==> config.mk <==
export PLATFORM = ihp-sg13g2
export DESIGN_NAME = timer_arbiter
export DESIGN_NICKNAME = d
export VERILOG_FILES = /design/src/rtl/timer_arb_pkg.sv /design/src/rtl/timer_arbiter_core.sv /design/src/rtl/timer_arbiter.sv
export SDC_FILE = /design/constraint.sdc
export NUM_CORES = 1
export LEC_CHECK = 0
export ABC_AREA = 1
export CORE_UTILIZATION = 45
export CTS_CLUSTER_SIZE = 4
export DETAILED_ROUTE_END_ITERATION = 8
export DONT_BUFFER_PORTS = 1
export GPL_TIMING_DRIVEN = 0
export PLACE_DENSITY_LB_ADDON = 0.08
export SLEW_MARGIN = 0
export SYNTH_ARGS = -nofsm -noshare
export SYNTH_HDL_FRONTEND = slang
export SYNTH_SLANG_ARGS = --single-unit
==> constraint.sdc <==
create_clock -name clk -period 1.4 [get_ports clk]
set_input_delay 0.21 -clock clk [delete_from_list [all_inputs] [get_ports clk]]
set_output_delay 0.21 -clock clk [all_outputs]
set_load 0.02 [all_outputs]
==> src/rtl/timer_arb_pkg.sv <==
// Shared types and defaults for the timer arbiter: FSM state encoding,
// default requester count and count width, and a small index helper.
package timer_arb_pkg;

    localparam int DEFAULT_N = 4;
    localparam int DEFAULT_W = 8;

    typedef enum logic {
        IDLE = 1'b0,
        RUN  = 1'b1
    } state_t;

    // Next round-robin position after idx, wrapping at n.
    function automatic int wrapNext(input int idx, input int n);
        return (idx + 1) % n;
    endfunction

endpackage

==> src/rtl/timer_arbiter_core.sv <==
// Countdown register shared by all requesters: loads a duration, then
// decrements toward zero and holds there until reloaded.
module timer_core #(
    parameter int W = 8
) (
    input  logic         clk,
    input  logic         rst,
    input  logic         load,
    input  logic         dec,
    input  logic [W-1:0] load_value,
    output logic [W-1:0] value,
    output logic         zero
);

    logic [W-1:0] r_value;

    // Load has priority; the count saturates at zero rather than wrapping.
    always_ff @(posedge clk) begin
        if (rst) begin
            r_value <= '0;
        end else if (load) begin
            r_value <= load_value;
        end else if (dec && (r_value != '0)) begin
            r_value <= r_value - W'(1);
        end
    end

    assign value = r_value;
    assign zero  = (r_value == '0);

endmodule

==> src/rtl/timer_arbiter.sv <==
// Round-robin arbiter granting one shared countdown timer to N requesters.
// Define TIMER_ARB_CANCEL_EN to add the per-requester cancel input.
module timer_arbiter
    import timer_arb_pkg::*;
#(
    parameter int N = DEFAULT_N,
    parameter int W = DEFAULT_W
) (
    input  logic                 clk,
    input  logic                 rst,
    input  logic [N-1:0]         req_valid,
    input  logic [N*W-1:0]       req_len,
`ifdef TIMER_ARB_CANCEL_EN
    input  logic [N-1:0]         cancel,
`endif
    output logic [N-1:0]         req_ready,
    output logic [N-1:0]         expire,
    output logic                 busy,
    output logic [$clog2(N)-1:0] owner,
    output logic [W-1:0]         count
);

    localparam int IW = $clog2(N);

    state_t         r_state;
    state_t         w_stateNext;
    logic [IW-1:0]  r_owner;
    logic [IW-1:0]  w_ownerNext;
    logic [IW-1:0]  r_rrPtr;
    logic [IW-1:0]  w_rrPtrNext;
    logic [IW-1:0]  w_grantIdx;
    logic           w_anyReq;
    logic           w_load;
    logic           w_dec;
    logic           w_zero;
    logic           w_cancelHit;
    logic [W-1:0]   w_loadValue;
    logic [W-1:0]   w_value;
    logic [N-1:0]   w_grantOH;
    logic [N-1:0]   w_expireOH;

    // First pending request at or after the round-robin pointer, modulo N.
    always_comb begin
        w_anyReq   = 1'b0;
        w_grantIdx = '0;
        for (int k = 0; k < N; k++) begin
            if (!w_anyReq && req_valid[(int'(r_rrPtr) + k) % N]) begin
                w_anyReq   = 1'b1;
                w_grantIdx = IW'((int'(r_rrPtr) + k) % N);
            end
        end
    end

`ifdef TIMER_ARB_CANCEL_EN
    assign w_cancelHit = cancel[r_owner];
`else
    assign w_cancelHit = 1'b0;
`endif

    always_ff @(posedge clk) begin
        if (rst) begin
            r_state <= IDLE;
            r_owner <= '0;
            r_rrPtr <= '0;
        end else begin
            r_state <= w_stateNext;
            r_owner <= w_ownerNext;
            r_rrPtr <= w_rrPtrNext;
        end
    end

    // Expiry takes precedence over a cancel arriving on the zero-count cycle.
    always_comb begin
        w_stateNext = r_state;
        w_ownerNext = r_owner;
        w_rrPtrNext = r_rrPtr;
        w_grantOH   = '0;
        w_expireOH  = '0;
        w_load      = 1'b0;
        w_dec       = 1'b0;
        w_loadValue = '0;
        case (r_state)
            IDLE: begin
                if (w_anyReq) begin
                    w_grantOH[w_grantIdx] = 1'b1;
                    w_load                = 1'b1;
                    w_loadValue           = req_len[int'(w_grantIdx)*W +: W];
                    w_ownerNext           = w_grantIdx;
                    w_stateNext           = RUN;
                end
            end
            RUN: begin
                if (w_zero) begin
                    w_expireOH[r_owner] = 1'b1;
                    w_rrPtrNext         = IW'(wrapNext(int'(r_owner), N));
                    w_stateNext         = IDLE;
                end else if (w_cancelHit) begin
                    w_rrPtrNext = IW'(wrapNext(int'(r_owner), N));
                    w_stateNext = IDLE;
                end else begin
                    w_dec = 1'b1;
                end
            end
            default: begin
                w_stateNext = IDLE;
            end
        endcase
    end

    timer_core #(
        .W (W)
    ) u_timerCore (
        .clk        (clk),
        .rst        (rst),
        .load       (w_load),
        .dec        (w_dec),
        .load_value (w_loadValue),
        .value      (w_value),
        .zero       (w_zero)
    );

    // Reset overrides everything the same cycle, so all outputs are gated by it.
    assign busy      = !rst && (r_state == RUN);
    assign req_ready = rst ? '0 : w_grantOH;
    assign expire    = rst ? '0 : w_expireOH;
    assign owner     = busy ? r_owner : '0;
    assign count     = busy ? w_value : '0;

    assert property (@(posedge clk) $onehot0(req_ready));
    assert property (@(posedge clk) $onehot0(expire));

endmodule

==> run_results.csv, run 1 <==
group,metric,value,unit
timing,rsz0062_at_grt,"true",
timing,max_freq,0.602,GHz
placed_design,pre_cts_ws,-0.503,ns
die,io_pins,57,
worst_hold_path,min_path_cells,1,
drt,num_vias,1545,
timing,whs,0.0998,ns
worst_setup_path,critPathMaxStageDelay,0.20,ns
worst_setup_path,cp-end-kind,"primary output",
timing,period_share,119,%
timing,maxSlewViolCount,0,
timing,skew,0.00739,ns
worst_setup_path,r2r_cells,18,
drt,drtPass1Iterations,4,
timing,slew_headroom,88.7,%
synth,synth_cells,232,
placed_design,io_buffers,0,
placed_design,place_congestion,0.546,
worst_setup_path,r2r-end,"u_timerCore.value[4]",
run_status,violations,"negative setup slack",
timing,hold_viol,0,
run,max_cap_violations,0,
synth,yosysWarningCount,1,
worst_setup_path,rr_startpoint,"r_rrPtr[0]",
timing,finalSetupViolations,12,
worst_hold_path,hold_path.class,"in2reg",
global_routing,antenna_found_initial,0,
clock_network,clock-root-buffer,"buf_4",
die,tap_cells,0,
synth,synth.yosys.seq_area_share,25.1,%
worst_setup_path,worstSetupPathType,"reg2out",
clock_network,clockBufferDepth,2,
cells_and_area,final_cell_mix,"nand2_1 (45), buf_1 (25), inv_1 (22)",
synth,synth.distinct_cells,24,
clock_network,clock_sinks,13,
drt,wl_metal2,3720,um
synth,synth_seq_cells,13,
placed_design,post-dp-hpwl,4840,um
drt,remaining_drc_errors,0,
cells_and_area,layout.cells.non_filler,283,
global_routing,grt_pass1_wl,10100,um
worst_setup_path,crit_fanout,8,
global_routing,grtUsageTotal,7.43,%
die,initial_core_util,47.5,%
cells_and_area,areaGrowthSynthToFinish,27.7,%
timing,worstMarginPinSlew,0.283,ns
clock_network,worstSkewPairLatency,0.18,ns
drt,wl_per_cell,22.4,um
worst_hold_path,whs_endpoint,"r_state",
worst_setup_path,arrival,1.45,ns
die,num_rows,19,
drt,antenna_left,0,
global_routing,grt_max_degree,9,
worst_setup_path,cpLargestDelayFamily,"simple AND/OR/NAND/NOR gates",
worst_setup_path,reg2reg_setup_slack,-0.21,ns
global_routing,grt_pass1_vias,1569,
power_and_ir_drop,power-per-cell-area,904,nW/um^2
worst_setup_path,path_buf_inv,5,
timing,setup_slack,-0.261,ns
drt,dr_wl_metal4,204,um
worst_setup_path,cp_data_required_time,1.19,ns
synth,syn_area,2540,um^2
cells_and_area,multi_input_comb_area,1810,um^2
timing,drv_fanout,0,
clock_network,cts.htree.levels,1,
worst_setup_path,slowest_stage,"dfrbpq_2",
drt,wl,6330,um
clock_network,path_clk_slew,0.04,ns
cells_and_area,drive_gt1_share,31.1,%
synth,syn_area_per_cell,10.9,um^2
worst_setup_path,start_kind,"flop",
timing,finalCriticalPeriod,1.66,ns
placed_design,dp_cells,251,
die,die_h,110,um
power_and_ir_drop,p_leak,144,nW
cells_and_area,fill_cells,326,
die,dieArea,12100,um^2
cells_and_area,n_antenna_cell,0,
clock_network,tritoncts,"built",
cells_and_area,final_nets,322,
drt,dr_wl_metal3,2410,um
worst_setup_path,crit_chain,"buf_8, buf_16, xnor2_1, nand2_2, inv_1, nor2_2, nand2_1, nand3_1, nand2_2, buf_2, buf_8, nand2_2, nor3_2",
die,fp.coreArea,5340,um^2
drt,via_per_inst,5.46,
power_and_ir_drop,ir_drop,9710,uV
global_routing,grt-ovfl-total,0,
run_status,outcome,"finished, violations left",
worst_setup_path,crit_top_cell,"nand2_2",
drt,drtIter0Drc,56,
cells_and_area,regArea,646,um^2
power_and_ir_drop,p_total,2.93,mW
worst_hold_path,min_from,"rst",
cells_and_area,mostFrequentLayoutCell,"nand2_1",
die,die_w,110,um
clock_network,numCtsBuffers,3,
stage by stage:
stage                     instance area, um^2  setup TNS, ns  util [%]
after global routing                     3240          -4.20      60.7
after CTS                                3130          -3.90      58.6
after global placement                   2630          -1.52      49.1
after floorplan                          2630              0         -
after detailed placement                 2680          -4.80      50.1
final                                    3240          -2.53      60.7
sequential cells by signal, summed over array words and instances (netlist names):
name	count
u_timerCore.value	8
r_state	1
r_rrPtr	2
r_owner	2
logic make-up (layout without fill, tap and decap cells):
| group | Yosys count | after routing | synth area share, % |
|---|---|---|---|
| buffers and inverters | 35 | 74 | 10.1 |
| other | 1 | 13 | 0.286 |
| flip-flops | 13 | 13 | 25.1 |
| XOR/XNOR | 9 | 9 | 5.15 |
| AO/OA/AOI/OAI | 33 | 33 | 13.0 |
| AND/OR/NAND/NOR | 141 | 141 | 46.4 |
area by class of cell:
cell class / count / share of cell area, %
Buffer: 7 / 3.02
Multi-Input combinational cell: 183 / 55.8
Clock buffer: 3 / 1.34
Timing Repair Buffer: 35 / 11.5
Clock inverter: 1 / 0.168
Tie cell: 13 / 2.91
Inverter: 28 / 5.32
Sequential cell: 13 / 19.9
layer usage:
layer	global-route usage, %	part of all wire [%]	vias to the layer above
Metal1	-	-	840
Metal2	21.2	59	666
Metal3	10.0	38	39
Metal4	0	3.2	0
Metal5	0	0	-
worst max-delay path by stage:
| stage | startpoint | to | slack (ns) | cells after the start |
|---|---|---|---|---|
| after floorplan | r_rrPtr[0] | req_ready[3] | 0.03 | 9 |
| after global placement | r_rrPtr[1] | req_ready[3] | -0.19 | 8 |
| after detailed placement | r_rrPtr[0] | req_ready[3] | -0.50 | 11 |
| after CTS | r_rrPtr[0] | req_ready[1] | -0.27 | 12 |
| after global routing | r_rrPtr[0] | req_ready[3] | -0.36 | 10 |
| final | r_rrPtr[0] | req_ready[2] | -0.26 | 13 |
power breakdown:
group	switching, mW	internal, mW
Clock	0.0841	0.0814
Sequential	0.0917	0.686
Combinational	1.08	0.905
Yosys cell counts, drive strengths merged:
master,instances,share of area [%]
inv,28,6.2
nor2b,15,5.5
nor2,35,11
buf,7,3.9
a21oi,26,10
xor2,2,1.1
xnor2,7,4.0
o21ai,5,1.8
nor3,10,3.6
nand4,1,0.43
a22oi,2,0.85
nor4,5,2.1
tiehi,1,0.29
and2,2,0.71
nand2,63,19
dfrbpq,13,25
nand3,10,3.6
what timing repair did:
| item | in CTS | in global routing |
|---|---|---|
| hold buffers | 0 | 0 |
| hold endpoints to repair | 0 | 0 |
| setup endpoints to repair | 29 | 28 |
| gates resized for setup | 46 | 20 |
| pin swaps | 18 | 16 |
| setup buffers | 23 | 6 |
Note: power is estimated with default switching activity, not from simulation.
==> inputs of run 2 (changes only) <==
==> constraint.sdc (replaced) <==
create_clock -name clk -period 1.45 [get_ports clk]
set_input_delay 0.0725 -clock clk [delete_from_list [all_inputs] [get_ports clk]]
set_output_delay 0.0725 -clock clk [all_outputs]
set_load 0.02 [all_outputs]
==> run_results.csv, run 2 (same netlist as run 1, synthesis figures left out) <==
group,metric,value,unit
worst_setup_path,crit_fanout,7,
placed_design,post-dp-hpwl,4840,um
worst_setup_path,r2r-end,"u_timerCore.value[0]",
worst_setup_path,cp_data_required_time,1.51,ns
run_status,violations,"negative setup slack",
power_and_ir_drop,power-per-cell-area,876,nW/um^2
die,dieArea,12100,um^2
cells_and_area,final_cell_mix,"nand2_1 (38), inv_1 (25), nand2_2 (25)",
cells_and_area,areaGrowthSynthToFinish,28.8,%
timing,finalCriticalPeriod,1.60,ns
drt,num_vias,1506,
global_routing,grt-ovfl-total,0,
clock_network,clock-root-buffer,"buf_4",
die,fp.coreArea,5340,um^2
cells_and_area,drive_gt1_share,33.2,%
global_routing,grtUsageTotal,7.17,%
die,num_rows,19,
timing,finalSetupTns,-1.21,ns
cells_and_area,fill_cells,317,
timing,drv_fanout,0,
worst_setup_path,cp-end-kind,"flop",
worst_setup_path,start_kind,"flop",
drt,drtIter0Drc,73,
timing,slew_headroom,88.6,%
die,die_w,110,um
worst_hold_path,whs_endpoint,"u_timerCore.value[7]",
power_and_ir_drop,p_leak,143,nW
cells_and_area,n_antenna_cell,0,
global_routing,antenna_found_initial,0,
worst_hold_path,min_from,"rst",
drt,via_per_inst,5.38,
timing,worstMarginPinSlew,0.285,ns
power_and_ir_drop,ir_drop,9950,uV
clock_network,worstSkewPairLatency,0.18,ns
die,tap_cells,0,
drt,remaining_drc_errors,0,
timing,max_freq,0.625,GHz
cells_and_area,mostFrequentLayoutCell,"nand2_1",
timing,hold_viol,0,
timing,skew,0.00473,ns
clock_network,numCtsBuffers,3,
clock_network,path_clk_slew,0.05,ns
drt,drtPass1Iterations,4,
timing,finalSetupViolations,12,
timing,period_share,110,%
timing,setup_slack,-0.151,ns
clock_network,tritoncts,"built",
worst_setup_path,reg2reg_setup_slack,-0.15,ns
die,die_h,110,um
worst_setup_path,arrival,1.66,ns
timing,maxSlewViolCount,0,
drt,antenna_left,0,
worst_setup_path,worstSetupPathType,"reg2reg",
placed_design,place_congestion,0.546,
drt,wl,6340,um
run_status,outcome,"finished, violations left",
worst_setup_path,r2r_cells,15,
clock_network,cts.htree.levels,1,
power_and_ir_drop,p_total,2.87,mW
timing,rsz0062_at_grt,"true",
global_routing,grt_pass1_vias,1516,
placed_design,io_buffers,0,
run,max_cap_violations,0,
global_routing,grt_pass1_wl,9760,um
die,io_pins,57,
worst_hold_path,hold_path.class,"in2reg",
clock_network,clock_sinks,13,
cells_and_area,final_nets,319,
drt,wl_per_cell,22.6,um
worst_setup_path,rr_startpoint,"r_rrPtr[0]",
worst_hold_path,min_path_cells,2,
clock_network,clockBufferDepth,2,
global_routing,grt_max_degree,9,
die,initial_core_util,47.5,%
cells_and_area,largest_register_ffs,8,
## run 2: cell types whose count changed in the layout (fill, tap and decap cells not counted), sizes merged
cell | before | now
buf | 45 | 41
dlygate4sd3 | 0 | 1
## run 2: cell type report
type	count	area [um^2]	share of cell area, %
multi-input combinational	183	1860	56.9
buffer	7	107	3.27
clock buffer	3	43.5	1.33
timing repair buffer	32	347	10.6
sequential	13	644	19.7
tie	13	94.3	2.89
clock inverter	1	5.44	0.166
inverter	28	167	5.11
## run 2: through the flow
stage                     setup slack, ns  instances  instance area, um^2  hold slack, ns  util, %
after floorplan                     0.186        244                 2630           0.137        -
after global placement            -0.0788        244                 2630           0.144     49.1
after detailed placement           -0.370        251                 2680           0.145     50.1
after CTS                          -0.101        271                 3040         0.00849     56.8
after global routing               -0.267        280                 3270          0.0167     61.2
final                              -0.151        280                 3270          0.0140     61.2
## run 2: what timing repair did
item / CTS / global route
endpoints found under the hold margin: 1 / 0
pin swaps: 13 / 21
hold buffers: 1 / 0
setup endpoints to repair: 25 / 25
resized for setup: 26 / 40
setup buffers: 16 / 9
gates cloned: 0 / 0
## run 2: how the worst max path moves through the flow
stage | startpoint | endpoint | slack [ns]
after floorplan | r_rrPtr[0] | u_timerCore.value[2] | 0.19
after global placement | r_rrPtr[1] | u_timerCore.value[6] | -0.08
after detailed placement | r_rrPtr[0] | u_timerCore.value[1] | -0.37
after CTS | r_rrPtr[0] | req_ready[3] | -0.10
after global routing | r_rrPtr[0] | u_timerCore.value[0] | -0.27
final | r_rrPtr[0] | u_timerCore.value[0] | -0.15
## run 2: worst max-delay path, cell delays in order (launching register included)
cell and delay (ns):
dfrbpq_2 0.20, buf_8 0.08, buf_16 0.07, xnor2_1 0.14, nand2_2 0.06, nand2_2 0.07, o21ai_1 0.13, nand2_2 0.12
buf_2 0.10, nor2_2 0.10, buf_2 0.12, buf_1 0.07, a22oi_1 0.06, nand2_1 0.04, nand2_1 0.05, a21oi_1 0.06
## run 2: metal layers
layer / track usage [%] / vias up / routed length, um
Metal5: 0 / - / 0
Metal4: 0 / 0 / 124
Metal3: 9.94 / 22 / 2390
Metal2: 20.1 / 657 / 3830
Metal1: - / 827 / -
## run 2: report_power, final
group          switching (mW)  internal (mW)  total, mW
Combinational            1.07          0.885       1.95
Sequential             0.0946          0.661      0.755
Clock                  0.0802         0.0785      0.159
Total                    1.24           1.62       2.87
==> inputs of run 3 (changes only) <==
- CORE_UTILIZATION: 45 -> 58
==> run_results.csv, run 3 (same netlist as run 1, synthesis figures left out) <==
group,metric,value,unit
worst_setup_path,cp_data_required_time,1.38,ns
cells_and_area,n_antenna_cell,0,
clock_network,clock-root-buffer,"buf_2",
drt,antenna_left,0,
worst_setup_path,start_kind,"flop",
cells_and_area,drive_gt1_share,36.1,%
clock_network,tritoncts,"built",
global_routing,grt_pass1_vias,1483,
run_status,outcome,"finished, violations left",
die,io_pins,57,
run_status,violations,"negative setup slack",
cells_and_area,final_cell_mix,"nand2_1 (35), nand2_2 (28), inv_1 (23)",
placed_design,place_congestion,0.536,
worst_hold_path,hold_path.class,"in2reg",
timing,finalCriticalPeriod,1.61,ns
clock_network,clock_sinks,13,
drt,drtPass1Iterations,4,
clock_network,cts.htree.levels,1,
power_and_ir_drop,power.share.clock,4.3,%
power_and_ir_drop,power-per-cell-area,846,nW/um^2
worst_setup_path,crit_fanout,7,
timing,period_share,111,%
power_and_ir_drop,seqPwrFrac,26.9,%
worst_setup_path,arrival,1.54,ns
cells_and_area,largest_register_ffs,8,
timing,max_freq,0.620,GHz
power_and_ir_drop,power.switching,1.22,mW
power_and_ir_drop,power_frac_comb,68.8,%
power_and_ir_drop,ir_drop,18300,uV
timing,finalSetupViolations,12,
cells_and_area,mostFrequentLayoutCell,"nand2_1",
worst_setup_path,crit_top_cell,"nor2_2",
clock_network,worstSkewPairLatency,0.17,ns
timing,worstMarginPinSlew,0.263,ns
worst_setup_path,critPathMaxStageDelay,0.26,ns
global_routing,grt-ovfl-total,0,
die,die_w,101,um
drt,remaining_drc_errors,0,
drt,num_vias,1508,
cells_and_area,final_util,77.2,%
die,die_h,101,um
die,dieArea,10200,um^2
die,tap_cells,0,
worst_setup_path,rr_startpoint,"r_rrPtr[0]",
worst_setup_path,worstSetupPathType,"reg2out",
drt,wl_per_cell,21.6,um
timing,skew,0.00386,ns
run,max_cap_violations,0,
global_routing,grt_pass1_wl,9090,um
power_and_ir_drop,switching_share,44.0,%
placed_design,io_buffers,0,
power_and_ir_drop,intPower,1.55,mW
die,initial_core_util,60.1,%
timing,slew_headroom,89.5,%
global_routing,grtUsageTotal,7.77,%
drt,drtIter0Drc,48,
die,num_rows,17,
drt,via_per_inst,5.44,
clock_network,path_clk_slew,0.08,ns
clock_network,clockBufferDepth,2,
drt,wl,5980,um
worst_hold_path,min_from,"rst",
power_and_ir_drop,p_leak,76.2,nW
global_routing,antenna_found_initial,0,
global_routing,grt_max_degree,9,
timing,maxSlewViolCount,0,
die,fp.coreArea,4230,um^2
cells_and_area,final_nets,316,
placed_design,post-dp-hpwl,4520,um
worst_setup_path,slowest_stage,"nor4_2",
power_and_ir_drop,p_total,2.76,mW
cells_and_area,areaGrowthSynthToFinish,28.6,%
worst_setup_path,startpoint,"r_rrPtr[0]",
timing,setup_slack,-0.163,ns
clock_network,numCtsBuffers,3,
timing,drv_fanout,0,
worst_setup_path,crit_chain,"buf_1, inv_4, nor2_2, nor2_2, nor2_2, nand4_1, buf_1, nand2_2, nor2b_2, buf_2, nor4_2",
timing,hold_viol,0,
placed_design,pre_cts_ws,-0.348,ns
timing,rsz0062_at_grt,"true",
worst_setup_path,cp-end-kind,"primary output",
==> run 3: cell count changes in the layout (fill, tap and decap cells not counted), sizes merged <==
cell / change
buf: -4
dlygate4sd3: +1
==> run 3: metal layers <==
metal	GRT usage (%)	wire length [um]	up-vias
Metal5	0	0	-
Metal4	0	87	0
Metal3	11.3	2400	22
Metal2	21.1	3490	658
Metal1	-	-	828
==> run 3: critical path: cells and delay by family (launching register included) <==
| family | cells | cell delay [ns] |
|---|---|---|
| AND/OR/NAND/NOR | 7 | 0.78 |
| buffers and inverters | 4 | 0.38 |
| flip-flops | 1 | 0.21 |
==> run 3: final timing paths <==
| path | slack, ns | cells past startpoint | endpoint |
|---|---|---|---|
| worst max-delay path | -0.16 | 11 | req_ready[3] |
| worst min-delay path | 0.03 | 2 | u_timerCore.value[5] |
| worst min register to register | 0.35 | 2 | u_timerCore.value[0] |
| worst max register to register | -0.14 | 16 | u_timerCore.value[6] |
==> run 3: stage by stage <==
step | instance area, um^2 | std cells | hold slack, ns | setup TNS (ns)
detailed placement | 2680 | 251 | 0.145 | -2.71
floorplan | 2630 | 244 | 0.137 | 0
global route | 3260 | 277 | 0.0306 | -2.57
CTS | 3050 | 270 | 0.0127 | -0.545
global placement | 2630 | 244 | 0.145 | -0.152
finish | 3260 | 277 | 0.0343 | -1.23
==> run 3: power groups by stage <==
stage                     Sequential (mW)  Clock, mW  Combinational, mW
final                               0.743      0.118               1.90
after global routing                0.756      0.135               2.08
after CTS                           0.741      0.120               1.70
after detailed placement            0.747          0               1.35
after global placement              0.744          0               1.31
after floorplan                     0.725          0               1.10
==> run 3: layout make-up <==
cell class              count  area (um^2)
multi-input cells         183         1880
fillers                   227          962
flip-flops and latches     13          644
repair buffers             30          357
inverters                  28          174
tie cells                  13         94.3
plain buffers               6         83.5
clock buffers               3         27.2
clock inverters             1         5.44
==> run 3: repair_timing <==
item                       CTS  global route
setup endpoints to repair   24            25
setup buffers               14             7
pin swaps                   13            18
hold endpoints to repair     1             1
hold buffers                 1             1
gates resized for setup     38            42
gates cloned                 0             0
